This design was run with a modified .lib file in place of the original IHP SG13G2 PDK's. Gate delays, capacitances and power were changed (see the excerpt below), so these are not the results of the original IHP SG13G2. The PDK's .lef, .gds and wire RC files are unchanged.

[src/rtl/colon_blink_display.sv]
// colon_blink_display: draws a blinking two-dot colon inside a box on the VGA raster
// Ports: clk pixel clock; rst async active-high reset; pixel_x/pixel_y raster position;
//   frame_tick one pulse per frame; sec_tick game-clock second pulse; en draw enable;
//   blink blink mode select; pixel_on registered lit-pixel flag; blink_phase 1=visible half.
// Optional feature: define COLON_SEC_RESYNC_EN to restart the blink phase on sec_tick.
module colon_blink_display #(
   parameter logic [10:0] X_BOX        = 11'd700,
   parameter logic [9:0]  Y_BOX        = 10'd72,
   parameter int          BOX_W        = 20,
   parameter int          BOX_H        = 40,
   parameter int          DOT          = 8,
   parameter int          DOT_Y0       = 8,
   parameter int          DOT_Y1       = 24,
   parameter int          BLINK_FRAMES = 30
) (
   input  logic        clk,
   input  logic        rst,
   input  logic [10:0] pixel_x,
   input  logic [9:0]  pixel_y,
   input  logic        frame_tick,
   input  logic        sec_tick,
   input  logic        en,
   input  logic        blink,
   output logic        pixel_on,
   output logic        blink_phase
);
   localparam int FW = $clog2(BLINK_FRAMES + 1);
   localparam logic [FW-1:0] LAST = FW'(BLINK_FRAMES - 1);
   localparam int XO = (BOX_W - DOT) / 2;
   localparam logic [11:0] BX0 = 12'(X_BOX);
   localparam logic [11:0] BX1 = 12'(X_BOX + BOX_W);
   localparam logic [11:0] BY0 = 12'(Y_BOX);
   localparam logic [11:0] BY1 = 12'(Y_BOX + BOX_H);
   localparam logic [11:0] DX0 = 12'(X_BOX + XO);
   localparam logic [11:0] DX1 = 12'(X_BOX + XO + DOT);
   localparam logic [11:0] U0  = 12'(Y_BOX + DOT_Y0);
   localparam logic [11:0] U1  = 12'(Y_BOX + DOT_Y0 + DOT);
   localparam logic [11:0] L0  = 12'(Y_BOX + DOT_Y1);
   localparam logic [11:0] L1  = 12'(Y_BOX + DOT_Y1 + DOT);

   typedef enum logic {HIDDEN = 1'b0, VISIBLE = 1'b1} state_t;

   state_t        state_q, state_d;
   logic [FW-1:0] fcnt_q, fcnt_d;
   logic          pixel_on_q, pixel_on_d;
   logic [11:0]   xe, ye;
   logic          in_box, in_dx, in_up, in_lo, hit, resync;

`ifdef COLON_SEC_RESYNC_EN
   assign resync = sec_tick;
`else
   logic unused_sec;
   assign unused_sec = sec_tick;
   assign resync = 1'b0;
`endif

   always_comb begin
      xe = {1'b0, pixel_x};
      ye = {2'b0, pixel_y};
      in_box = xe >= BX0 && xe < BX1 && ye >= BY0 && ye < BY1;
      in_dx = xe >= DX0 && xe < DX1;
      in_up = in_dx && ye >= U0 && ye < U1;
      in_lo = in_dx && ye >= L0 && ye < L1;
      hit = in_box && (in_up || in_lo);
      state_d = state_q;
      fcnt_d = fcnt_q;
      // Leaving blink mode (or a resync) restarts a full visible half-period.
      if (!blink || resync) begin
         state_d = VISIBLE;
         fcnt_d = '0;
      end else if (frame_tick) begin
         fcnt_d = (fcnt_q == LAST) ? '0 : fcnt_q + 1'b1;
         state_d = (fcnt_q != LAST) ? state_q : (state_q == VISIBLE) ? HIDDEN : VISIBLE;
      end
      pixel_on_d = hit && en && (state_q == VISIBLE || !blink);
   end

   always_ff @(posedge clk or posedge rst) begin
      if (rst) begin
         state_q <= VISIBLE;
         fcnt_q <= '0;
         pixel_on_q <= 1'b0;
      end else begin
         state_q <= state_d;
         fcnt_q <= fcnt_d;
         pixel_on_q <= pixel_on_d;
      end
   end

   assign pixel_on = pixel_on_q;
   assign blink_phase = (state_q == VISIBLE);
endmodule
[config.mk]
export PLATFORM = ihp-sg13g2
export DESIGN_NAME = colon_blink_display
export DESIGN_NICKNAME = d
export VERILOG_FILES = /design/src/rtl/colon_blink_display.sv
export SDC_FILE = /design/constraint.sdc
export NUM_CORES = 1
export LEC_CHECK = 0
export ABC_CLOCK_PERIOD_IN_PS = 1100
export BUFFER_PORTS_ARGS = -buffer_cell sg13g2_buf_2
export CORE_AREA = 20 20 83 86
export CTS_CLUSTER_SIZE = 7
export DETAILED_ROUTE_END_ITERATION = 6
export DIE_AREA = 0 0 103 106
export GPL_ROUTABILITY_DRIVEN = 0
export HOLD_SLACK_MARGIN = 0.1
export LIB_FILES = /design/modified/sg13g2_stdcell_typ_1p20V_25C.lib
export PLACE_DENSITY_LB_ADDON = 0.15
export SKIP_CTS_REPAIR_TIMING = 1
export SLEW_MARGIN = 10
export SYNTH_ARGS = -nofsm -noshare
export SYNTH_HDL_FRONTEND = slang
export SYNTH_SLANG_ARGS = --single-unit
[constraint.sdc]
create_clock -name clk -period 1.1 [get_ports clk]
set_input_delay 0.055 -clock clk [delete_from_list [all_inputs] [get_ports clk]]
set_output_delay 0.055 -clock clk [all_outputs]
set_load 0.01 [all_outputs]
[ihp-sg13g2_excerpts/config.mk]
# Some lines of ihp-sg13g2/config.mk
# The design's config.mk overrides what is set with ?=.
export DONT_USE_CELLS += \
sg13g2_lgcp_1 \
sg13g2_sighold \
sg13g2_slgcp_1 \
sg13g2_dfrbp_2
export MIN_ROUTING_LAYER    ?= Metal2
export MAX_ROUTING_LAYER    ?= Metal5
[ihp-sg13g2_excerpts/tech.lef]
# Some lines of ihp-sg13g2/lef/sg13g2_tech.lef
LAYER Metal2
  TYPE ROUTING ;
  DIRECTION VERTICAL ;
  PITCH 0.48 ;
  WIDTH 0.20 ;
END Metal2
LAYER Metal3
  TYPE ROUTING ;
  DIRECTION HORIZONTAL ;
  PITCH 0.42 ;
  WIDTH 0.20 ;
END Metal3
LAYER Metal4
  TYPE ROUTING ;
  DIRECTION VERTICAL ;
  PITCH 0.48 ;
  WIDTH 0.20 ;
END Metal4
LAYER Metal5
  TYPE ROUTING ;
  DIRECTION HORIZONTAL ;
  PITCH 0.42 ;
  WIDTH 0.20 ;
END Metal5
# Some lines of ihp-sg13g2/lef/sg13g2_stdcell.lef
SITE CoreSite
  CLASS CORE ;
  SIZE 0.48 BY 3.78 ;
END CoreSite
[ihp-sg13g2_excerpts/setRC.tcl]
# Some lines of ihp-sg13g2/setRC.tcl
# kohm/um and pF/um, for estimates until the routed wires are extracted.
set_layer_rc -layer Metal2 -resistance 2.53519E-03 -capacitance 1.69121E-04
set_layer_rc -layer Metal3 -resistance 1.54329E-03 -capacitance 1.82832E-04
set_layer_rc -layer Metal4 -resistance 6.31424E-04 -capacitance 1.66454E-04
set_layer_rc -layer Metal5 -resistance 6.84051E-04 -capacitance 8.57431E-05
set_wire_rc -signal -resistance 2.07259E-03 -capacitance 1.73072E-04
set_wire_rc -clock -resistance 2.48603E-03 -capacitance 1.44812E-04
[ihp-sg13g2_excerpts/modified/cells.lib]
/* modified .lib: these are not the original PDK's values */
/* An excerpt, not the whole library; the values are the modified ones that the flow read. It holds,
   for a selection of cell families, the type with the most instances after synthesis. Some cells of
   the worst setup path after layout are included. Delay tables are given for some arcs of that
   path, cut to the rows and columns near its slews and loads. The other tables are samples, cut to
   their first index points. Other cells, attributes and tables are omitted. */
/* /design/modified/sg13g2_stdcell_typ_1p20V_25C.lib (modified) */
library (sg13g2_stdcell_typ_1p20V_25C) {
  delay_model : table_lookup;
  capacitive_load_unit (1,pf);
  leakage_power_unit : "1pW";
  time_unit : "1ns";
  voltage_unit : "1V";
  nom_voltage : 1.2;
  power_lut_template (POWER_7x7ds1) {
    variable_1 : input_transition_time;
    variable_2 : total_output_net_capacitance;
  }
  lu_table_template (TIMING_DELAY_7x7ds1) {
    variable_1 : input_net_transition;
    variable_2 : total_output_net_capacitance;
  }
  power_lut_template (passive_POWER_7x1ds1) {
    variable_1 : input_transition_time;
  }
  cell (sg13g2_a21oi_1) {
    area : 9.072;
    cell_leakage_power : 182.018;
    pin (Y) {
      direction : "output";
      function : "!((A1*A2)+B1)";
      max_capacitance : 0.3;
      timing () {
        related_pin : "A1";
        timing_sense : negative_unate;
        timing_type : combinational;
        cell_rise (TIMING_DELAY_7x7ds1) {
          index_1 ("0.0186, 0.0966, 0.174");
          index_2 ("0.001, 0.0234, 0.039");
          values ( \
            "0.055354, 0.21087, 0.317108", \
            "0.0857244, 0.249171, 0.35591", \
            "0.102349, 0.281373, 0.389471" \
          );
        }
      }
      internal_power () {
        related_pin : "B1";
        rise_power (POWER_7x7ds1) {
          index_1 ("0.0186, 0.0966, 0.174");
          index_2 ("0.001, 0.0234");
          values ( \
            "0.00143311, 0.00171904", \
            "0.00139512, 0.00156001", \
            "0.00149353, 0.00151109" \
          );
        }
      }
    }
    pin (A1) {
      direction : "input";
      capacitance : 0.00349615;
    }
    pin (A2) {
      direction : "input";
      capacitance : 0.00353741;
    }
    pin (B1) {
      direction : "input";
      capacitance : 0.00333882;
    }
  }
  cell (sg13g2_and4_1) {
    area : 14.5152;
    cell_leakage_power : 226.344;
    pin (X) {
      direction : "output";
      function : "(A*B*C*D)";
      max_capacitance : 0.3;
      timing () {
        related_pin : "A";
        timing_sense : positive_unate;
        timing_type : combinational;
        cell_rise (TIMING_DELAY_7x7ds1) {
          index_1 ("0.0186, 0.0966, 0.174");
          index_2 ("0.001, 0.0234");
          values ( \
            "0.0989912, 0.171086", \
            "0.125158, 0.197849", \
            "0.14653, 0.220019" \
          );
        }
      }
    }
    pin (A) {
      direction : "input";
      capacitance : 0.00229868;
    }
    pin (B) {
      direction : "input";
      capacitance : 0.00242092;
    }
    pin (C) {
      direction : "input";
      capacitance : 0.00241645;
    }
    pin (D) {
      direction : "input";
      capacitance : 0.00242418;
    }
  }
  cell (sg13g2_buf_2) {
    area : 9.072;
    pin (X) {
      direction : "output";
      function : "A";
      max_capacitance : 0.6;
      timing () {
        related_pin : "A";
        timing_sense : positive_unate;
        timing_type : combinational;
        cell_fall (TIMING_DELAY_7x7ds1) {
          index_1 ("0.0186, 0.0966");
          index_2 ("0.001, 0.0468");
          values ( \
            "0.0586058, 0.117665", \
            "0.0934356, 0.153743" \
          );
        }
      }
    }
    pin (A) {
      direction : "input";
      capacitance : 0.00382412;
    }
  }
  cell (sg13g2_dfrbpq_1) {
    area : 48.9888;
    cell_leakage_power : 1296.71;
    pin (Q) {
      direction : "output";
      function : "IQ";
      max_capacitance : 0.3;
      timing () {
        related_pin : "CLK";
        timing_sense : non_unate;
        timing_type : rising_edge;
        cell_rise (TIMING_DELAY_7x7ds1) {
          index_1 ("0.0186, 0.0966, 0.174");
          index_2 ("0.001, 0.0234, 0.039");
          values ( \
            "0.154749, 0.21934, 0.262223", \
            "0.191944, 0.257105, 0.300103", \
            "0.217356, 0.282398, 0.325384" \
          );
        }
      }
    }
    pin (CLK) {
      direction : "input";
      capacitance : 0.00282507;
      internal_power () {
        rise_power (passive_POWER_7x1ds1) {
          index_1 ("0.0186, 0.0966, 0.174");
          values ( \
            "0.0086165, 0.00831519, 0.00833578" \
          );
        }
      }
    }
    pin (D) {
      direction : "input";
      capacitance : 0.00144801;
    }
    pin (RESET_B) {
      direction : "input";
      capacitance : 0.00518839;
    }
    ff (IQ,IQN) {
      clear : "RESET_B'";
      clocked_on : "CLK";
      next_state : "D";
    }
  }
  cell (sg13g2_dlygate4sd3_1) {
    area : 16.3296;
    pin (X) {
      direction : "output";
      function : "A";
      max_capacitance : 0.3;
      timing () {
        related_pin : "A";
        timing_sense : positive_unate;
        timing_type : combinational;
        cell_rise (TIMING_DELAY_7x7ds1) {
          index_1 ("0.0966, 0.174");
          index_2 ("0.001, 0.0234, 0.039");
          values ( \
            "0.370242, 0.445067, 0.488038", \
            "0.399047, 0.473792, 0.51695" \
          );
        }
        cell_fall (TIMING_DELAY_7x7ds1) {
          index_1 ("0.0186, 0.0966, 0.174");
          index_2 ("0.001, 0.0234");
          values ( \
            "0.344573, 0.41957", \
            "0.385992, 0.460966", \
            "0.420689, 0.495724" \
          );
        }
      }
    }
    pin (A) {
      direction : "input";
      capacitance : 0.00219256;
    }
  }
  cell (sg13g2_inv_1) {
    area : 5.4432;
    cell_leakage_power : 73.0837;
    pin (Y) {
      direction : "output";
      function : "!(A)";
      max_capacitance : 0.3;
      timing () {
        related_pin : "A";
        timing_sense : negative_unate;
        timing_type : combinational;
        cell_rise (TIMING_DELAY_7x7ds1) {
          index_1 ("0.0186, 0.0966");
          index_2 ("0.001, 0.0234, 0.039");
          values ( \
            "0.0236494, 0.0976314, 0.147358", \
            "0.0458084, 0.146486, 0.198193" \
          );
        }
      }
    }
    pin (A) {
      direction : "input";
      capacitance : 0.0040431;
    }
  }
  cell (sg13g2_mux2_1) {
    area : 18.144;
    cell_leakage_power : 411.386;
    pin (X) {
      direction : "output";
      function : "(!S*A0)+(S*A1)";
      max_capacitance : 0.3;
      timing () {
        related_pin : "A0";
        timing_sense : positive_unate;
        timing_type : combinational;
        cell_rise (TIMING_DELAY_7x7ds1) {
          index_1 ("0.0186, 0.0966");
          index_2 ("0.001, 0.0234");
          values ( \
            "0.0715415, 0.135491", \
            "0.103701, 0.167952" \
          );
        }
      }
    }
    pin (A0) {
      direction : "input";
      capacitance : 0.00308641;
    }
    pin (A1) {
      direction : "input";
      capacitance : 0.00320192;
    }
    pin (S) {
      direction : "input";
      capacitance : 0.00560584;
    }
  }
  cell (sg13g2_nand2b_1) {
    area : 9.072;
    cell_leakage_power : 163.345;
    pin (Y) {
      direction : "output";
      function : "!(!A_N*B)";
      max_capacitance : 0.3;
      timing () {
        related_pin : "A_N";
        timing_sense : positive_unate;
        timing_type : combinational;
        cell_rise (TIMING_DELAY_7x7ds1) {
          index_1 ("0.0186, 0.0966");
          index_2 ("0.001, 0.0234");
          values ( \
            "0.056778, 0.128144", \
            "0.0931308, 0.165119" \
          );
        }
      }
    }
    pin (A_N) {
      direction : "input";
      capacitance : 0.0027803;
    }
    pin (B) {
      direction : "input";
      capacitance : 0.00375146;
    }
  }
  cell (sg13g2_nor2_1) {
    area : 7.2576;
    cell_leakage_power : 169.993;
    pin (Y) {
      direction : "output";
      function : "!(A+B)";
      max_capacitance : 0.3;
    }
    pin (A) {
      direction : "input";
      capacitance : 0.00407451;
    }
    pin (B) {
      direction : "input";
      capacitance : 0.00391154;
    }
  }
  cell (sg13g2_nor3_1) {
    area : 9.072;
    pin (Y) {
      direction : "output";
      function : "!(A+B+C)";
      max_capacitance : 0.3;
      timing () {
        related_pin : "B";
        timing_sense : negative_unate;
        timing_type : combinational;
        cell_rise (TIMING_DELAY_7x7ds1) {
          index_1 ("0.0186, 0.0966");
          index_2 ("0.001, 0.0234");
          values ( \
            "0.0955806, 0.362021", \
            "0.129287, 0.400518" \
          );
        }
      }
    }
    pin (A) {
      direction : "input";
      capacitance : 0.00403471;
    }
    pin (B) {
      direction : "input";
      capacitance : 0.00404983;
    }
    pin (C) {
      direction : "input";
      capacitance : 0.00388434;
    }
  }
  cell (sg13g2_o21ai_1) {
    area : 9.072;
    cell_leakage_power : 252.014;
    pin (Y) {
      direction : "output";
      function : "!((A1+A2)*B1)";
      max_capacitance : 0.3;
      timing () {
        related_pin : "A1";
        timing_sense : negative_unate;
        timing_type : combinational;
        cell_rise (TIMING_DELAY_7x7ds1) {
          index_1 ("0.0186, 0.0966");
          index_2 ("0.001, 0.0234");
          values ( \
            "0.111625, 0.373457", \
            "0.159232, 0.427573" \
          );
        }
      }
    }
    pin (A1) {
      direction : "input";
      capacitance : 0.00424815;
    }
    pin (A2) {
      direction : "input";
      capacitance : 0.00420916;
    }
    pin (B1) {
      direction : "input";
      capacitance : 0.00404413;
    }
  }
  cell (sg13g2_or3_1) {
    area : 12.7008;
    cell_leakage_power : 158.5;
    pin (X) {
      direction : "output";
      function : "(A+B+C)";
      max_capacitance : 0.3;
      timing () {
        related_pin : "A";
        timing_sense : positive_unate;
        timing_type : combinational;
        cell_rise (TIMING_DELAY_7x7ds1) {
          index_1 ("0.0186, 0.0966, 0.174");
          index_2 ("0.001, 0.0234, 0.039");
          values ( \
            "0.109746, 0.224735, 0.299042", \
            "0.179251, 0.294911, 0.36915", \
            "0.226506, 0.344022, 0.418197" \
          );
        }
      }
    }
    pin (A) {
      direction : "input";
      capacitance : 0.00295742;
    }
    pin (B) {
      direction : "input";
      capacitance : 0.0028815;
    }
    pin (C) {
      direction : "input";
      capacitance : 0.00273951;
    }
  }
  cell (sg13g2_xnor2_1) {
    area : 14.5152;
    cell_leakage_power : 311.627;
    pin (Y) {
      direction : "output";
      function : "!(A^B)";
      max_capacitance : 0.3;
      timing () {
        related_pin : "A";
        timing_sense : non_unate;
        timing_type : combinational;
        cell_rise (TIMING_DELAY_7x7ds1) {
          index_1 ("0.0186, 0.0966");
          index_2 ("0.001, 0.0234");
          values ( \
            "0.055484, 0.190143", \
            "0.0835766, 0.222955" \
          );
        }
      }
      internal_power () {
        related_pin : "B";
        rise_power (POWER_7x7ds1) {
          index_1 ("0.0186, 0.0966");
          index_2 ("0.001, 0.0234");
          values ( \
            "0.00795466, 0.0079216", \
            "0.00761747, 0.00777512" \
          );
        }
      }
    }
    pin (A) {
      direction : "input";
      capacitance : 0.00680237;
    }
    pin (B) {
      direction : "input";
      capacitance : 0.00615686;
    }
  }
}
Results with the modified .lib:
Cells and area after synthesis, for the excerpt's cell types
{ "synth_cell_usage": {"columns": ["cell", "count", "total_area_um2"], "rows": [
  ["dfrbpq_1", 7, 342.9],
  ["inv_1", 5, 27.2],
  ["a21oi_1", 4, 36.3],
  ["nand2b_1", 4, 36.3],
  ["nor2_1", 4, 29.0],
  ["xnor2_1", 3, 43.5],
  ["o21ai_1", 3, 27.2],
  ["or3_1", 2, 25.4],
  ["nor3_1", 2, 18.1],
  ["mux2_1", 1, 18.1],
  ["and4_1", 1, 14.5],
  ["types not in the excerpt (7)", 11, 110.7],
  ["total", 47, 729.4]
]} }

Cell delays on the worst setup path of the routed design
Extracted parasitics: loads include the wires, and delays are computed at the effective capacitance, not at the whole load.
{ "layout_path_start": {"kind": "input-to-reg", "port_arrival_ns": 0.0550} }
{ "layout_path_arcs": {"columns": ["cell", "pins", "edge_in_out", "input_wire_delay_ns", "input_transition_ns", "output_load_pF", "cell_delay_ns", "t_out_ns"], "rows": [
  ["dlygate4sd3_1", "A->X", "fall->fall", 0.0000, 0.0001, 0.0050, 0.3482, 0.4033],
  ["buf_2", "A->X", "fall->fall", 0.0001, 0.0408, 0.0047, 0.0734, 0.4767],
  ["nor3_1", "B->Y", "fall->rise", 0.0000, 0.0208, 0.0028, 0.1186, 0.5953],
  ["dlygate4sd3_1", "A->X", "rise->rise", 0.0000, 0.1016, 0.0031, 0.3792, 0.9745],
  ["and4_1", "A->X", "rise->rise", 0.0000, 0.0337, 0.0019, 0.1071, 1.0816]
]} }
{ "layout_path_end": {"arrival_ns": 1.0816, "required_time_ns": 1.1372, "path_slack_ns": 0.0556} }

Results with the modified .lib:
==> reports/qor.csv <==
stage,metric,value,unit
global_route,largest net degree at the start of global routing,8,
route,via count,430,
placed_design,number of port buffers,23,
timing,Clock Skews,0.000576,ns
cells_and_area,Fillers,269,
timing,Max Clock Freq,957,MHz
worst_setup_path,r2r worst-path depth,3,
worst_setup_path,Crit path arrival time,1.08,ns
global_route,grt ovf,0,
route,Pre-antenna DRT Iters,4,
route,routed wire length per instance,22.8,um
global_route,vias in the first global route,422,
power,Peak VDD IR,0.00227,V
clock_tree,CTS tree,built,
global_route,first-pass GRT wire length,2680,um
cells_and_area,Area Overhead vs Synth,37.8,%
timing,max-fanout violation count,0,
floorplan,n_taps,0,
yosys,synthesized area,729,um2
timing,Worst Max-Slew Pin Slew,0.233,ns
cells_and_area,fraction of layout cells with a size suffix above 1,35.5,%
route,Iter 0 DRT Violations,33,
route,Total Wirelength,1740,um
timing,Final period util,95.0,%
timing,Slew headroom,90.7,%
worst_setup_path,Setup CP Type,input pin to flop,
route,post-route ant nets,0,
floorplan,placement row count,16,
clock_tree,htree depth,1,
global_route,GR Util All Layers,2.36,%
yosys,Netlist cell types,18,
clock_tree,Max clock buf depth,2,
timing,Hold Fails Final Rpt,0,
placed_design,Placed Area,938,um2
yosys,compound-cell area share of the yosys netlist,8.71,%
worst_setup_path,Critical Path Sink Type,flop,
outcome,outcome,finished clean,
floorplan,initial core utilization,19.3,%
yosys,Mapped Nets,74,
hold_path,hold_sp,pixel_y[9],
floorplan,Die ar.,0.0109,mm2
run,Max Cap Viol,0,
worst_setup_path,crit start category,input pin,
yosys,Synth Register Bits,7,
cells_and_area,diode count,0,
cells_and_area,fin nets,104,
yosys,largest family of logic cells by synthesized area,simple AND/OR/NAND/NOR gates,
yosys,mux contribution to synthesized area,2.49,%
hold_path,cell depth of the worst hold path,3,
yosys,post-synth top area share,47.0,%
worst_setup_path,CP Max Fanout,1,
cells_and_area,"Design Area, Final",0.00101,mm2
timing,Slew Limit Fails,0,
power,Design Power,0.000440,W
yosys,post-synthesis simple-gate area fraction,32.1,%
floorplan,I/O pins,29,
route,vias per cell,5.66,
hold_path,Worst Hold End,pixel_on$_DFF_PP0_,
yosys,register area share after synthesis,47.0,%
power,PwrDens,438,mW/mm2
clock_tree,Inserted Clock Buffers,3,
worst_setup_path,reg2reg start,fcnt_q[4]$_DFFE_PP0P_,
timing,# setup viols final,0,
global_route,initial antenna violation count,0,
timing,post-layout min period,1.04,ns
clock_tree,Clock Root Buffer,buf_2,
hold_path,Hold Path Class,input pin to flop,
yosys,Syn Area/Cell,15.5,um2
timing,unrepaired setup endpoints after global routing,false,
worst_setup_path,reg-to-reg critical path endpoint,blink_phase$_DFFE_PP1P_,
yosys,top post-synthesis cells by area,"dfrbpq_1, xnor2_1, a21oi_1, nand2b_1, nor2_1",
power,P_leak,418,nW
yosys,Ys Warns,1,
floorplan,die extent in x,103,um
yosys,XOR/XNOR Fraction of Synth Area,5.97,%
worst_setup_path,CP Data Required Time,1.14,ns
clock_tree,Clock Latency Late Sink,0.15,ns
yosys,"area leader, netlist",dfrbpq_1,
floorplan,die height,106,um
placed_design,DP Wirelength,1460,um
yosys,Mapped Cells,47,
timing,setup TNS,0,ns
clock_tree,Num Clock Sinks,7,
worst_setup_path,r2r setup slk,0.20,ns
route,residual DRC count,0,
floorplan,core box area,0.00377,mm2
clock_tree,"Reg clk slew, reported paths",0.05,ns
## state kept, by name (all words and copies together) (netlist names)
signal / count
pixel_on: 1
blink_phase: 1
fcnt_q: 5
## cells by family after synthesis
group | after synthesis
AND/OR/NAND/NOR | 24
flip-flops | 7
buffers and inverters | 5
XOR/XNOR | 3
AO/OA/AOI/OAI | 7
multiplexers | 1
## power by group
part	internal, W	switching (W)	total [W]
clock	0.0000430	0.0000655	0.000109
sequential	0.000274	0.00000680	0.000281
combinational	0.0000247	0.0000257	0.0000504
## cells in the mapped netlist
master and n:
or3_1 2, o21ai_1 3, dfrbpq_1 7, xnor2_1 3, nand4_1 2, inv_1 5
a21oi_1 4, nand2b_1 4, nor4_1 2, nand2_2 1, nand3_1 3, nand3b_1 1
nor2_1 4, nor3_1 2, and2_1 1, and4_1 1, mux2_1 1, nand2_1 1
## critical path, cell delays in order
cell and delay (ns):
dlygate4sd3_1 0.35, buf_2 0.07, nor3_1 0.12, dlygate4sd3_1 0.38
and4_1 0.11
## layer usage
layer   vias up  routed length (um)  track usage, %
Metal5        -                   0               0
Metal3       17                 833            3.98
Metal4        0                  57               0
Metal1      227                   -               -
Metal2      186                 845            5.70
## cell usage in the layout, fill, tap and decap left out, drive strengths merged
master	Yosys	layout
nor3	2	2
mux2	1	1
dlygate4sd3	0	2
inv	5	5
and2	1	1
nand2b	4	4
nand2	2	2
xnor2	3	3
a21oi	4	4
and4	1	1
nor4	2	2
dfrbpq	7	7
nand3	3	3
nand4	2	2
nand3b	1	1
o21ai	3	3
or3	2	2
nor2	4	4
buf	0	27
## through the flow
stage	instances	hold WS, ns	worst slack [ns]	util [%]
global placement	70	0.244	0.226	24.9
finish	76	0.105	0.0555	26.6
global route	76	0.114	0.0194	26.6
floorplan	47	0.176	0.287	-
CTS	74	0.0830	0.200	25.8
detailed placement	70	0.245	0.219	24.9
## final cells by class
cell class	instances	area, um2	share of cell area, %
multi-input cells	35	359	35.7
flip-flops and latches	7	343	34.1
clock buffers	4	34.5	3.43
repair buffers	25	241	24.0
inverters	5	27.2	2.71
## worst max-delay path by stage
stage / start / to / slack [ns] / cells past startpoint
after floorplan: fcnt_q[0]$_DFFE_PP0P_ / fcnt_q[3]$_DFFE_PP0P_ / 0.29 / 3
after CTS: fcnt_q[4]$_DFFE_PP0P_ / blink_phase$_DFFE_PP1P_ / 0.20 / 3
final: pixel_x[10] / pixel_on$_DFF_PP0_ / 0.06 / 5
after global placement: fcnt_q[4]$_DFFE_PP0P_ / blink_phase$_DFFE_PP1P_ / 0.23 / 3
after detailed placement: fcnt_q[4]$_DFFE_PP0P_ / blink_phase$_DFFE_PP1P_ / 0.22 / 3
after global routing: pixel_x[10] / pixel_on$_DFF_PP0_ / 0.02 / 5
Power figures use the tool's default switching activity.
